`src/rtl/rat_path_player.sv`:
```
// Replays moves popped from the rat solver's move stack and streams each visited (X,Y) cell.
// Define RAT_PATH_REVISIT_CHECK_EN to also abort on revisits via a 256-cell visited bitmap.
module rat_path_player #(
    parameter logic [3:0] START_X   = 4'd0,
    parameter logic [3:0] START_Y   = 4'd0,
    parameter logic [3:0] GOAL_X    = 4'd15,
    parameter logic [3:0] GOAL_Y    = 4'd15,
    parameter int         MAX_STEPS = 255
) (
    input  logic       clk,
    input  logic       rst,
    input  logic       start,
    input  logic       empty,
    input  logic [1:0] move,
    output logic       pop,
    output logic       out_valid,
    input  logic       out_ready,
    output logic [3:0] X,
    output logic [3:0] Y,
    output logic [7:0] steps,
    output logic       busy,
    output logic       done,
    output logic       error,
    output logic [1:0] err_code
);

    localparam logic [2:0] S_IDLE  = 3'd0;
    localparam logic [2:0] S_EMIT  = 3'd1;
    localparam logic [2:0] S_FETCH = 3'd2;
    localparam logic [2:0] S_DONE  = 3'd3;
    localparam logic [2:0] S_ERR   = 3'd4;

    localparam logic [7:0] STEP_LIMIT = 8'(MAX_STEPS);

    logic [2:0] state;
    logic [3:0] next_x;
    logic [3:0] next_y;
    logic       off_grid;
    logic       at_limit;
    logic       revisit;
    logic       take_step;
    logic       can_start;

    // Neighbour and bounds are evaluated before any update, so X/Y can never wrap.
    always_comb begin
        // NOTE: every output of a combinational block gets a default first so no latch is inferred.
        next_x   = X;
        next_y   = Y;
        off_grid = 1'b0;
        case (move)
            2'b00: begin off_grid = (X == 4'd0);  next_x = X - 4'd1; end
            2'b01: begin off_grid = (Y == 4'd15); next_y = Y + 4'd1; end
            2'b10: begin off_grid = (Y == 4'd0);  next_y = Y - 4'd1; end
            default: begin off_grid = (X == 4'd15); next_x = X + 4'd1; end
        endcase
    end

    assign at_limit  = (steps == STEP_LIMIT);
    assign can_start = start && (state == S_IDLE || state == S_DONE || state == S_ERR);
    assign take_step = (state == S_FETCH) && !empty && !off_grid && !at_limit && !revisit;

    assign pop       = take_step && !rst;
    assign out_valid = (state == S_EMIT);
    assign busy      = (state == S_EMIT) || (state == S_FETCH);
    assign done      = (state == S_DONE);
    assign error     = (state == S_ERR);

`ifdef RAT_PATH_REVISIT_CHECK_EN
    logic [255:0] visited;

    assign revisit = visited[{next_y, next_x}];

    // NOTE: the bitmap must start clean for every replay, so it is cleared on rst as well as on start.
    always_ff @(posedge clk) begin
        if (rst) begin
            visited <= '0;
        end else if (can_start) begin
            visited                     <= '0;
            visited[{START_Y, START_X}] <= 1'b1;
        end else if (take_step) begin
            visited[{next_y, next_x}] <= 1'b1;
        end
    end
`else
    assign revisit = 1'b0;
`endif

    // NOTE: all state registers use non-blocking assignments so every register samples pre-edge values.
    always_ff @(posedge clk) begin
        if (rst) begin
            state    <= S_IDLE;
            X        <= START_X;
            Y        <= START_Y;
            steps    <= 8'd0;
            err_code <= 2'b00;
        end else begin
            case (state)
                S_EMIT: begin
                    if (out_ready)
                        state <= (X == GOAL_X && Y == GOAL_Y) ? S_DONE : S_FETCH;
                end
                S_FETCH: begin
                    if (empty) begin
                        err_code <= 2'b10;
                        state    <= S_ERR;
                    end else if (off_grid) begin
                        err_code <= 2'b01;
                        state    <= S_ERR;
                    end else if (at_limit || revisit) begin
                        err_code <= 2'b11;
                        state    <= S_ERR;
                    end else begin
                        X     <= next_x;
                        Y     <= next_y;
                        steps <= steps + 8'd1;
                        state <= S_EMIT;
                    end
                end
                default: begin
                    // IDLE, DONE and ERR all re-arm the same way.
                    if (can_start) begin
                        X        <= START_X;
                        Y        <= START_Y;
                        steps    <= 8'd0;
                        err_code <= 2'b00;
                        state    <= S_EMIT;
                    end
                end
            endcase
        end
    end

endmodule
```
`config.mk`:
```
export PLATFORM = asap7
export DESIGN_NAME = rat_path_player
export DESIGN_NICKNAME = d
export VERILOG_FILES = /design/src/rtl/rat_path_player.sv
export SDC_FILE = /design/constraint.sdc
export NUM_CORES = 1
export LEC_CHECK = 0
export BUFFER_PORTS_ARGS = -buffer_cell BUFx4_ASAP7_75t_R
export CORE_ASPECT_RATIO = 0.75
export CORE_MARGIN = 1
export CORE_UTILIZATION = 60
export CORNER = TC
export CTS_BUF_LIST = BUFx16f_ASAP7_75t_R
export CTS_CLUSTER_SIZE = 28
export DETAILED_ROUTE_END_ITERATION = 6
export PLACE_DENSITY = 0.86
export SKIP_LAST_GASP = 1
export SYNTH_ARGS = -nofsm -noshare
export SYNTH_HDL_FRONTEND = slang
export SYNTH_SLANG_ARGS = --single-unit
```
`constraint.sdc`:
```
# times in ps, capacitances in fF
create_clock -name clk -period 780 [get_ports clk]
set_input_delay 78 -clock clk [delete_from_list [all_inputs] [get_ports clk]]
set_output_delay 78 -clock clk [all_outputs]
set_load 2 [all_outputs]
```
# Word-level counts from Yosys, hierarchy flattened
# Cells that the tools add are included.
dict set report classes {
  n_bitwise 1
  add_sub_neg 5
  muxes 29
  reduce_logical 25
  n_eq_ne 16
}
# cell count
set op_table {}
lappend op_table {{8-bit two-way mux} 4}
lappend op_table {{4-bit one-hot mux with 2 select lines} 4}
lappend op_table {{4-bit two-way mux} 7}
lappend op_table {{8-bit one-hot mux with 2 select lines} 1}
lappend op_table {{3-bit two-way mux} 5}
lappend op_table {{6-bit AND reduction} 2}
lappend op_table {{4-bit by 1-bit adder with 4-bit output, second input constant} 2}
lappend op_table {{8-bit by 1-bit adder with 8-bit output, second input constant} 1}
lappend op_table {{4-bit == test, second input constant} 2}
lappend op_table {{8-bit == test, second input constant} 1}
lappend op_table {{4-bit zero test} 2}
lappend op_table {{2-bit two-way mux} 4}
lappend op_table {{2-bit != test, second input constant} 4}
lappend op_table {{4-bit by 1-bit subtractor with 4-bit output, second input constant} 2}
lappend op_table {{3-bit by 2-bit == test with 1-bit output, second input constant} 2}
lappend op_table {{1-bit logical AND} 6}
lappend op_table {{3-bit one-hot mux with 2 select lines} 1}
lappend op_table {{5-bit AND reduction} 1}
lappend op_table {{1-bit zero test} 4}
lappend op_table {{4-bit != test, second input constant} 1}
lappend op_table {{2-bit one-hot mux with 2 select lines} 1}
lappend op_table {{3-bit by 1-bit == test with 1-bit output, second input constant} 1}
lappend op_table {{3-bit == test, second input constant} 1}
lappend op_table {{3-bit zero test} 1}
lappend op_table {{other kinds (14)} 16}
dict set report word_totals {
  input_bits 7
  ff_bits 21
  output_inout_bits 23
  elab_cells 81
}

# Longest topological paths before layout
# Gate-level depths: netlist of run 1.
dict set report depth {
  depth_word 7
  depth_mapped 8
  ltp_nobuf 6
}

# Worst setup path after synthesis of run 1
# No wires, ideal clock.
dict set report synth_timing {
  kind {input port to output port}
  start {in rst}
  end {out pop}
  cell_stages 5
  slack_ps 481.4
  t_required_ps 702.0
  path_buffers 3
  arrival_ps 220.6
  cell_sequence {BUFx2 > INVx1 > BUFx2 > BUFx3 > AND3x1}
}
dict set report synth_between {
  elab_chain_len 2
}
# element line
set synth_rtl {}
lappend synth_rtl {{from (decl)} 11} ;# input logic rst,
lappend synth_rtl {{1-bit zero test} 62} ;# assign pop = take_step && !rst;
lappend synth_rtl {{1-bit logical AND} 62}
lappend synth_rtl {{to (decl)} 15} ;# output logic pop,
# Every way passes these cells.

# Worst setup path after layout of run 1
dict set report layout_timing {
  start {reg state[1]}
  end {out pop}
}
dict set report layout_between {
  elab_chain_len 5
}
# element line
set layout_rtl {}
lappend layout_rtl {{from (decl)} 35} ;# logic [2:0] state;
lappend layout_rtl {{from (signal assigned)} 100} ;# state <= (X == GOAL_X && Y == GOAL_Y) ? S_DONE : S_FETCH;
lappend layout_rtl {{3-bit by 2-bit == test with 1-bit output} 60} ;# assign take_step = (state == S_FETCH) && !empty && !off_grid && !at_limit && !revisit;
lappend layout_rtl {{1-bit logical AND (3 in a row)} 60}
lappend layout_rtl {{1-bit logical AND} 62}
# Every way passes these cells.

==> impl_metrics.csv, run 1 <==
group,metric,value,unit
sta,skew,2.00,ps
clock_network,postCtsSetupRepairBufs,0,
synth,synth_fp_nets,191,
sta,hold_viol_final,0,
route,wl_per_cell,1.80,um
job,maxCapViolations,0,
synth,yosys_warnings,1,
clock_network,clkTransAtPathRegs,11,ps
finish,multi_input_area,12.7,um^2
clock_network,worstSkewPairLatency,36,ps
floorplan,boundaryPins,30,
global_routing,gr-total-overflow,0,
route,drtPass1Iterations,4,
global_routing,grt_usage,8.61,%
critical_path,critPathArrivalTime,301,ps
clock_network,cts_hold_buf,0,
global_routing,grt_max_degree,23,
critical_path,crit_path_start_kind,"flop",
clock_network,cts.repair.resized,0,
finish,seqCellArea,6.12,um^2
power,finalPower,0.0000905,W
critical_path,end_kind,"output pin",
route,wl_m2,164,um
floorplan,dieHeight,7.14,um
route,drc,0,
route,postRouteAntennaNets,0,
finish,num_antenna_cells,0,
critical_path,crit_required,702,ps
placed_design,postPlaceCellArea,24.3,um^2
floorplan,row_count,18,
finish,stdcell_count,243,
power,p_leak,25.6,nW
synth,ys_seq_area_share,29.0,%
power,vdd_ir_drop_max,2.12,mV
sta,setup_viol,0,
sta,min_period,379,ps
route,dr_wl_m3,209,um
clock_network,cts_tree,"done",
placed_design,placedCellCount,239,
clock_network,cts_buffer_depth,2,
finish,area_delta_synth_final,19.7,%
clock_network,cts_root_buffer,"BUFx16f",
sta,hold_ws,63.7,ps
synth,ys_ff_latch,21,
placed_design,dpl.hpwl,332,um
floorplan,start_util,63.9,%
route,wl_m4,48,um
floorplan,dieArea,63.2,um^2
synth,post_synth.cell_area_avg,0.115,um^2
placed_design,portBuffers,29,
power,p_per_area,3580,nW/um^2
finish,fillers,166,
route,viasPerCell,7.16,
critical_path,worstSetupPathType,"reg2out",
critical_path,crit_fanout,18,
sta,max_clock_freq,2640,MHz
finish,drive_above_1_share,34.8,%
synth,synth_ff_type,"DFFHQNx1",
run_status,outcome,"completed",
synth,synth_area,21.1,um^2
sta,worst_slew_pin_slew,148,ps
sta,relSlewSlack,53.6,%
synth,synth_cell_types,34,
hold_path,hold_path.class,"reg2reg",
placed_design,gp_congestion,0.541,
finish,design_area,25.3,um^2
global_routing,grt_pass1_wl,710,um
clock_network,cts_sinks,21,
sta,min_period_over_period,48.6,%
synth,async_reset_ff_share,0,%
floorplan,chipWidth,8.85,um
floorplan,coreArea,33.1,um^2
clock_network,htree_levels,1,
route,first_iter_violations,40,
clock_network,numCtsBuffers,3,
synth,syn_inst,183,
global_routing,grt_pass1_vias,1673,
route,drt_wl_total,438,um
sta,fin_tns_setup,0,ps
sta,slew_violations,0,
route,via_count,1739,
finish,nNetsFinal,216,
sta,grt_setup_unrepaired,"no",
==> cells by family after synthesis <==
family,count (synthesis),share of synthesized area [%]
AOI/OAI and AO/OA,42,22.7
xor gates and xnor gates,3,2.28
adders and majority gates,1,0.966
buffers and inverters,41,10.8
DFF,21,29.0
and+or+nand+nor,75,34.3
==> worst paths after layout <==
check	from	slack, ps	end	cells after the start
max	state[1]	401	pop	5
min	steps[7]	64	steps[7]	1
max reg2reg	state[1]	443	X[3]	6
min reg2reg	steps[7]	64	steps[7]	1
==> critical path, cell delays in order, from the launching register on <==
cell and delay (ps):
DFFHQNx1 71, INVx1 24, AND3x1 79, AND2x4 37, AND3x1 25, BUFx4 26
==> power breakdown <==
| part | total (W) | switching [W] | internal [W] |
|---|---|---|---|
| combinational | 0.0000171 | 0.00000965 | 0.00000742 |
| clock | 0.0000391 | 0.0000122 | 0.0000269 |
| sequential | 0.0000342 | 0.000000901 | 0.0000333 |
==> state kept, by name, summed over array words and instances (netlist names) <==
name,flops
err_code,2
steps,8
Y,4
X,4
state,3
==> cells in the mapped netlist, types with 2 or more instances <==
cell type | count | area share [%]
AO32x1 | 6 | 3.3
NOR3x1 | 2 | 1.5
AOI21x1 | 2 | 1.1
AND3x1 | 21 | 8.7
OA21x2 | 14 | 6.8
NAND2x1 | 3 | 1.2
AND4x1 | 10 | 4.8
BUFx2 | 4 | 1.4
BUFx6f | 2 | 1.4
AND2x2 | 5 | 2.1
XNOR2x2 | 3 | 2.3
AO21x2 | 2 | 0.97
INVx1 | 30 | 6.2
NOR2x1 | 11 | 4.6
INVx2 | 2 | 0.55
OA211x2 | 2 | 1.1
OAI21x1 | 3 | 1.7
BUFx3 | 3 | 1.2
OR4x1 | 4 | 1.9
DFFHQNx1 | 21 | 29
OR3x1 | 6 | 2.5
AND4x2 | 2 | 1.1
OR2x2 | 4 | 1.7
AOI211x1 | 5 | 4.1
AO21x1 | 7 | 2.9
==> routing by layer <==
| metal | vias to the layer above | global-route usage [%] | part of all wire [%] |
|---|---|---|---|
| M7 | - | 0 | 0 |
| M6 | 0 | 0 | 0 |
| M5 | 0 | 2.05 | 3.4 |
| M4 | 23 | 3.08 | 11 |
| M3 | 123 | 18.1 | 48 |
| M2 | 907 | 18.5 | 37 |
| M1 | 686 | - | - |
==> cell usage in the layout (no fill, tap or decap) <==
master	netlist	routed
AO21x1	7	7
OR2x2	4	4
NOR2x1	11	11
AO221x2	1	1
BUFx4	0	29
OA21x2	14	14
AOI211x1	5	5
INVx1	30	31
OA211x2	2	2
OAI21x1	3	3
AND2x4	1	1
AND2x2	5	5
DFFHQNx1	21	21
OR3x1	6	6
AND3x2	1	1
AO21x2	2	2
OR4x1	4	4
XNOR2x2	3	3
AND4x1	10	10
NAND2x2	1	1
OR4x2	1	1
FAx1	1	1
NOR2x2	1	1
BUFx16f	0	3
AND5x1	1	1
OR5x1	1	1
NOR3x1	2	2
NAND2x1	3	3
AND4x2	2	2
AO32x1	6	6
AND3x1	21	21
INVx2	2	2
AOI21x1	2	2
==> layout make-up <==
type	instances	area share [%]
Multi-Input combinational cell	121	50.3
Timing Repair Buffer	29	11.7
Inverter	32	5.65
Tap cell	36	4.15
Clock inverter	1	0.173
Clock buffer	3	3.80
Sequential cell	21	24.2
==> stage by stage <==
| stage | utilization (%) | setup WS [ps] |
|---|---|---|
| after detailed placement | 73.5 | 436 |
| after floorplan | - | 481 |
| after global placement | 73.5 | 440 |
| after global routing | 76.5 | 392 |
| after CTS | 76.5 | 405 |
| final | 76.5 | 401 |
Power figures use the tool's default switching activity.
==> inputs of run 2 (changes only) <==
--- a/config.mk
+++ b/config.mk
@@ -8,12 +8,12 @@
 export BUFFER_PORTS_ARGS = -buffer_cell BUFx4_ASAP7_75t_R
 export CORE_ASPECT_RATIO = 0.75
 export CORE_MARGIN = 1
-export CORE_UTILIZATION = 60
+export CORE_UTILIZATION = 51
 export CORNER = TC
 export CTS_BUF_LIST = BUFx16f_ASAP7_75t_R
 export CTS_CLUSTER_SIZE = 28
 export DETAILED_ROUTE_END_ITERATION = 6
-export PLACE_DENSITY = 0.86
+export PLACE_DENSITY = 0.78
 export SKIP_LAST_GASP = 1
 export SYNTH_ARGS = -nofsm -noshare
 export SYNTH_HDL_FRONTEND = slang
==> constraint.sdc (replaced) <==
# times in ps, capacitances in fF
create_clock -name clk -period 340 [get_ports clk]
set_input_delay 34 -clock clk [delete_from_list [all_inputs] [get_ports clk]]
set_output_delay 34 -clock clk [all_outputs]
set_load 2 [all_outputs]
==> run 2 against run 1 <==
Effect of this change:
- worst setup slack got worse by 370 ps
- routed wire length down 2.3%
- register-to-register slack worse by 410 ps
- final cell count up 2.9%
- sequential share of layout area shrank 0.36 points
- power is 130% higher
- sequential power up 130%
- die area grew 13%
- first-iteration DRC count fell by 43%
- highest routed layer unchanged
==> impl_metrics.csv, run 2 (same netlist as run 1, synthesis figures left out) <==
group,metric,value,unit
run_status,outcome,"completed",
critical_path,end_kind,"output pin",
route,postRouteAntennaNets,0,
placed_design,dpl.hpwl,338,um
finish,largest_registers,"steps: 8 flops, X: 4 flops, Y: 4 flops",
power,switching_share,24.9,%
route,via_count,1740,
critical_path,critPathArrivalTime,276,ps
critical_path,reg2reg_slack,37,ps
floorplan,dieHeight,7.57,um
sta,max_clock_freq,3220,MHz
floorplan,dieArea,71.4,um^2
job,maxCapViolations,0,
global_routing,grt_usage,7.85,%
floorplan,chipWidth,9.43,um
hold_path,holdPathStages,2,
floorplan,coreArea,39.9,um^2
critical_path,crit_path_start_kind,"flop",
clock_network,htree_levels,1,
critical_path,r2r-start,"X[0]",
sta,skew,1.71,ps
placed_design,placedCellCount,246,
sta,min_period,310,ps
power,p_leak,26.0,nW
clock_network,cts_sinks,21,
floorplan,start_util,52.9,%
clock_network,cts_hold_buf,0,
floorplan,boundaryPins,30,
sta,fin_tns_setup,0,ps
sta,worst_slew_pin_slew,87.0,ps
clock_network,cts_tree,"done",
critical_path,r2r-end,"X[3]",
power,comb_power_share,19.1,%
route,drt_wl_total,428,um
sta,min_period_over_period,91.3,%
sta,slew_violations,0,
critical_path,crit_fanout,12,
hold_path,worstHoldEndpoint,"state[0]",
sta,relSlewSlack,72.8,%
power,p_per_area,8080,nW/um^2
sta,hold_viol_final,0,
route,wl_per_cell,1.71,um
critical_path,path_cells,"OR3x1 > OR4x1 > AND4x2 > AND3x1 > BUFx4",
route,top_layer,"M5",
power,power.switching,0.0000516,W
critical_path,slowest_stage,"DFFHQNx1",
clock_network,cts_root_buffer,"BUFx16f",
power,p_int,0.000156,W
power,pwr-share-seq,37.7,%
hold_path,hp-start,"rst",
global_routing,grt_pass1_vias,1646,
finish,top_register,"steps",
clock_network,clkTransAtPathRegs,10,ps
placed_design,portBuffers,29,
finish,stdcell_count,250,
critical_path,crit_required,306,ps
route,viasPerCell,6.96,
critical_path,worstSetupPathType,"reg2out",
clock_network,cts.repair.resized,0,
finish,drive_above_1_share,35.7,%
sta,grt_setup_unrepaired,"no",
placed_design,gp_congestion,0.534,
finish,nNetsFinal,219,
power,clkPwrFrac,43.2,%
floorplan,row_count,20,
route,wl_m4,45,um
sta,setup_viol,0,
route,drtPass1Iterations,4,
clock_network,worstSkewPairLatency,37,ps
clock_network,cts_buffer_depth,2,
global_routing,grt_pass1_wl,742,um
finish,fillers,220,
clock_network,postCtsSetupRepairBufs,0,
route,wl_m2,164,um
finish,final_cell_mix,"INVx1 (31), BUFx4 (29), DFFHQNx1 (21), AND3x1 (21), OA21x2 (14)",
finish,final_common_cell,"INVx1",
global_routing,gr-total-overflow,0,
route,dr_wl_m3,201,um
clock_network,numCtsBuffers,3,
finish,num_antenna_cells,0,
finish,area_delta_synth_final,21.5,%
route,first_iter_violations,23,
critical_path,worst_r2r_path_depth,6,
power,vdd_ir_drop_max,4.46,mV
critical_path,max_stage_delay,70,ps
hold_path,hold_path.class,"in2reg",
global_routing,grt_max_degree,17,
route,drc,0,
finish,largest_register_ffs,8,
run 2: changes by cell type in the layout (fill, tap and decap cells not counted), sizes merged:
cell,delta
BUF,+3
run 2: per-stage QoR:
step	util (%)	hold slack, ps	total power [W]	cell area [um^2]	setup slack, ps
after floorplan	-	53.0	0.000113	21.1	61.0
after CTS	64.3	25.8	0.000208	25.7	30.0
after global routing	64.3	27.0	0.000212	25.7	22.0
after detailed placement	61.8	62.3	0.000119	24.7	36.3
final	64.3	25.6	0.000207	25.7	29.6
after global placement	61.8	62.9	0.000119	24.7	41.1
run 2: power groups by stage:
stage               clock [W]  combinational [W]  sequential, W
floorplan                   0          0.0000328      0.0000799
global placement            0          0.0000392      0.0000798
detailed placement          0          0.0000395      0.0000798
CTS                 0.0000902          0.0000397      0.0000781
global route        0.0000925          0.0000416      0.0000782
finish              0.0000897          0.0000397      0.0000781
run 2: worst max-delay path, delay by kind of cell (launching register included):
| kind | cells | cell delay (ps) |
|---|---|---|
| AND/OR/NAND/NOR | 4 | 142 |
| buffers and inverters | 1 | 26 |
| flip-flops | 1 | 70 |
run 2: layout make-up:
| type | instances | area (um^2) | area share [%] |
|---|---|---|---|
| Sequential cell | 21 | 6.12 | 23.9 |
| Timing Repair Buffer | 32 | 3.22 | 12.5 |
| Clock buffer | 3 | 0.962 | 3.75 |
| Multi-Input combinational cell | 121 | 12.7 | 49.6 |
| Tap cell | 40 | 1.17 | 4.54 |
| Inverter | 32 | 1.43 | 5.57 |
| Clock inverter | 1 | 0.0437 | 0.170 |
run 2: worst max-delay path by stage:
| stage | from | endpoint | slack (ps) | cells after the start |
|---|---|---|---|---|
| 2_1_floorplan | state[1] | Y[3] | 61 | 8 |
| 3_3_place_gp | X[0] | X[3] | 41 | 6 |
| 3_5_place_dp | X[0] | X[3] | 36 | 6 |
| 4_1_cts | X[0] | pop | 30 | 5 |
| 5_1_grt | X[0] | pop | 22 | 5 |
| 6_report | X[0] | pop | 30 | 5 |
run 2: layer usage:
| layer | vias to the layer above | GRT usage, % |
|---|---|---|
| M3 | 116 | 15.0 |
| M2 | 909 | 18.2 |
| M7 | - | 0 |
| M6 | 0 | 0 |
| M1 | 692 | - |
| M5 | 0 | 2.18 |
| M4 | 23 | 2.82 |
==> inputs of run 3 (changes only) <==
--- a/config.mk
+++ b/config.mk
@@ -6,14 +6,17 @@
 export NUM_CORES = 1
 export LEC_CHECK = 0
 export BUFFER_PORTS_ARGS = -buffer_cell BUFx4_ASAP7_75t_R
+export CELL_PAD_IN_SITES_DETAIL_PLACEMENT = 0
+export CELL_PAD_IN_SITES_GLOBAL_PLACEMENT = 1
 export CORE_ASPECT_RATIO = 0.75
 export CORE_MARGIN = 1
-export CORE_UTILIZATION = 51
+export CORE_UTILIZATION = 39
 export CORNER = TC
 export CTS_BUF_LIST = BUFx16f_ASAP7_75t_R
 export CTS_CLUSTER_SIZE = 28
 export DETAILED_ROUTE_END_ITERATION = 6
-export PLACE_DENSITY = 0.78
+export GPL_TIMING_DRIVEN = 0
+export PLACE_DENSITY_LB_ADDON = 0.1
 export SKIP_LAST_GASP = 1
 export SYNTH_ARGS = -nofsm -noshare
 export SYNTH_HDL_FRONTEND = slang
==> run 3 against run 2 <==
Effect of this change:
- power up 2.2%
- sequential share of layout area shrank 0.59 points
- count of clock-buffer cells in the layout did not move
- non-clock buffer count rose by 5
- routed wire length grew 11%
- die area rose by 23%
- global-route usage fell by 1.0 points
- core utilization decreased by 14 points
- worst hold slack improved by 3.6 ps
- final cell count rose by 4.4%
- critical endpoint unchanged
- largest cell class unchanged
- largest power group unchanged
- highest routed layer unchanged
==> impl_metrics.csv, run 3 (same netlist as run 1, synthesis figures left out) <==
group,metric,value,unit
run_status,outcome,"completed",
route,via_count,1781,
critical_path,path_cells,"OR3x1 > OR4x1 > AND4x2 > BUFx6f > AND3x1 > BUFx4",
floorplan,start_util,40.4,%
placed_design,gp_congestion,0.531,
route,drtPass1Iterations,4,
floorplan,coreArea,52.3,um^2
critical_path,max_stage_delay,69,ps
placed_design,pre_cts_ws,44.7,ps
critical_path,worst_r2r_path_depth,7,
global_routing,gr-total-overflow,0,
clock_network,cts_hold_buf,0,
critical_path,crit_required,306,ps
finish,final_common_cell,"INVx1",
critical_path,r2r-end,"X[3]",
floorplan,dieHeight,8.37,um
critical_path,end_kind,"output pin",
sta,setup_viol,0,
clock_network,cts_root_buffer,"BUFx16f",
global_routing,grt_usage,6.83,%
critical_path,worst-path-buf-inv,2,
finish,largest_registers,"steps: 8 flops, X: 4 flops, Y: 4 flops",
hold_path,worstHoldEndpoint,"state[0]",
route,drc,0,
finish,area_delta_synth_final,24.6,%
clock_network,cts_tree,"done",
critical_path,slowest_stage,"DFFHQNx1",
floorplan,row_count,23,
power,finalPower,0.000212,W
clock_network,cts_buffer_depth,2,
sta,fin_ws,26.8,ps
power,vdd_ir_drop_max,4.80,mV
critical_path,crit_fanout,10,
sta,fin_tns_setup,0,ps
route,viasPerCell,6.82,
global_routing,grt_max_degree,12,
clock_network,htree_levels,1,
clock_network,postCtsSetupRepairBufs,0,
power,p_per_area,8050,nW/um^2
sta,relSlewSlack,78.2,%
hold_path,hold_path.class,"in2reg",
sta,worst_slew_pin_slew,69.7,ps
sta,max_clock_freq,3190,MHz
sta,min_period,313,ps
clock_network,clkTransAtPathRegs,10,ps
job,maxCapViolations,0,
finish,final_cell_mix,"INVx1 (31), BUFx4 (28), DFFHQNx1 (21), AND3x1 (21), OA21x2 (14)",
global_routing,grt_pass1_wl,768,um
finish,top_register,"steps",
route,drt_wl_total,473,um
placed_design,portBuffers,28,
critical_path,r2r-start,"state[1]",
sta,grt_setup_unrepaired,"no",
clock_network,cts.repair.resized,0,
critical_path,crit_family,"simple AND/OR/NAND/NOR gates",
sta,min_period_over_period,92.1,%
clock_network,cts_sinks,21,
route,first_iter_violations,50,
floorplan,boundaryPins,30,
critical_path,crit_path_start_kind,"flop",
clock_network,numCtsBuffers,3,
global_routing,grt_pass1_vias,1624,
finish,nNetsFinal,224,
sta,skew,1.72,ps
finish,drive_above_1_share,37.2,%
critical_path,reg2reg_slack,47,ps
finish,num_antenna_cells,0,
floorplan,dieArea,87.9,um^2
finish,largest_register_ffs,8,
hold_path,hp-start,"rst",
sta,hold_ws,29.2,ps
floorplan,chipWidth,10.5,um
route,wl_per_cell,1.81,um
route,postRouteAntennaNets,0,
placed_design,dpl.hpwl,359,um
sta,slew_violations,0,
critical_path,critPathArrivalTime,279,ps
clock_network,worstSkewPairLatency,37,ps
critical_path,worstSetupPathType,"reg2out",
sta,hold_viol_final,0,
power,p_leak,26.7,nW
hold_path,holdPathStages,2,
run 3: changes by cell type in the layout (fill, tap and decap cells not counted), sizes merged:
cell / previous run / this run
BUF: 35 / 40
run 3: power breakdown:
part	internal (W)	switching, W
logic	0.0000199	0.0000229
registers	0.0000764	0.00000202
clock network	0.0000617	0.0000290
run 3: per-stage QoR:
stage	area, um^2	util [%]	instances
5_1_grt	26.3	50.3	261
2_1_floorplan	21.1	-	183
6_report	26.3	50.3	261
3_3_place_gp	25.3	48.4	257
3_5_place_dp	25.3	48.4	257
4_1_cts	26.3	50.3	261
run 3: worst max-delay path by stage:
stage / start / to / slack (ps) / cells after the start
2_1_floorplan: state[1] / Y[3] / 61 / 8
3_3_place_gp: state[1] / X[3] / 46 / 7
3_5_place_dp: state[1] / X[3] / 45 / 7
4_1_cts: X[0] / pop / 26 / 6
5_1_grt: X[2] / pop / 19 / 6
6_report: X[0] / pop / 27 / 6
run 3: layout make-up:
type / count / area [um^2]
fillers: 281 / 26.0
well taps: 46 / 1.34
clock inverters: 1 / 0.0437
repair buffers: 28 / 2.86
plain buffers: 9 / 0.846
multi-input cells: 121 / 12.7
inverters: 32 / 1.43
flip-flops and latches: 21 / 6.12
clock buffers: 3 / 0.962
run 3: per-layer routing:
layer	up-vias	wire length, um	track usage [%]
M7	-	0	0
M6	0	0	0
M5	0	12	1.40
M4	20	47	2.53
M3	118	198	12.2
M2	941	214	17.2
M1	702	-	-
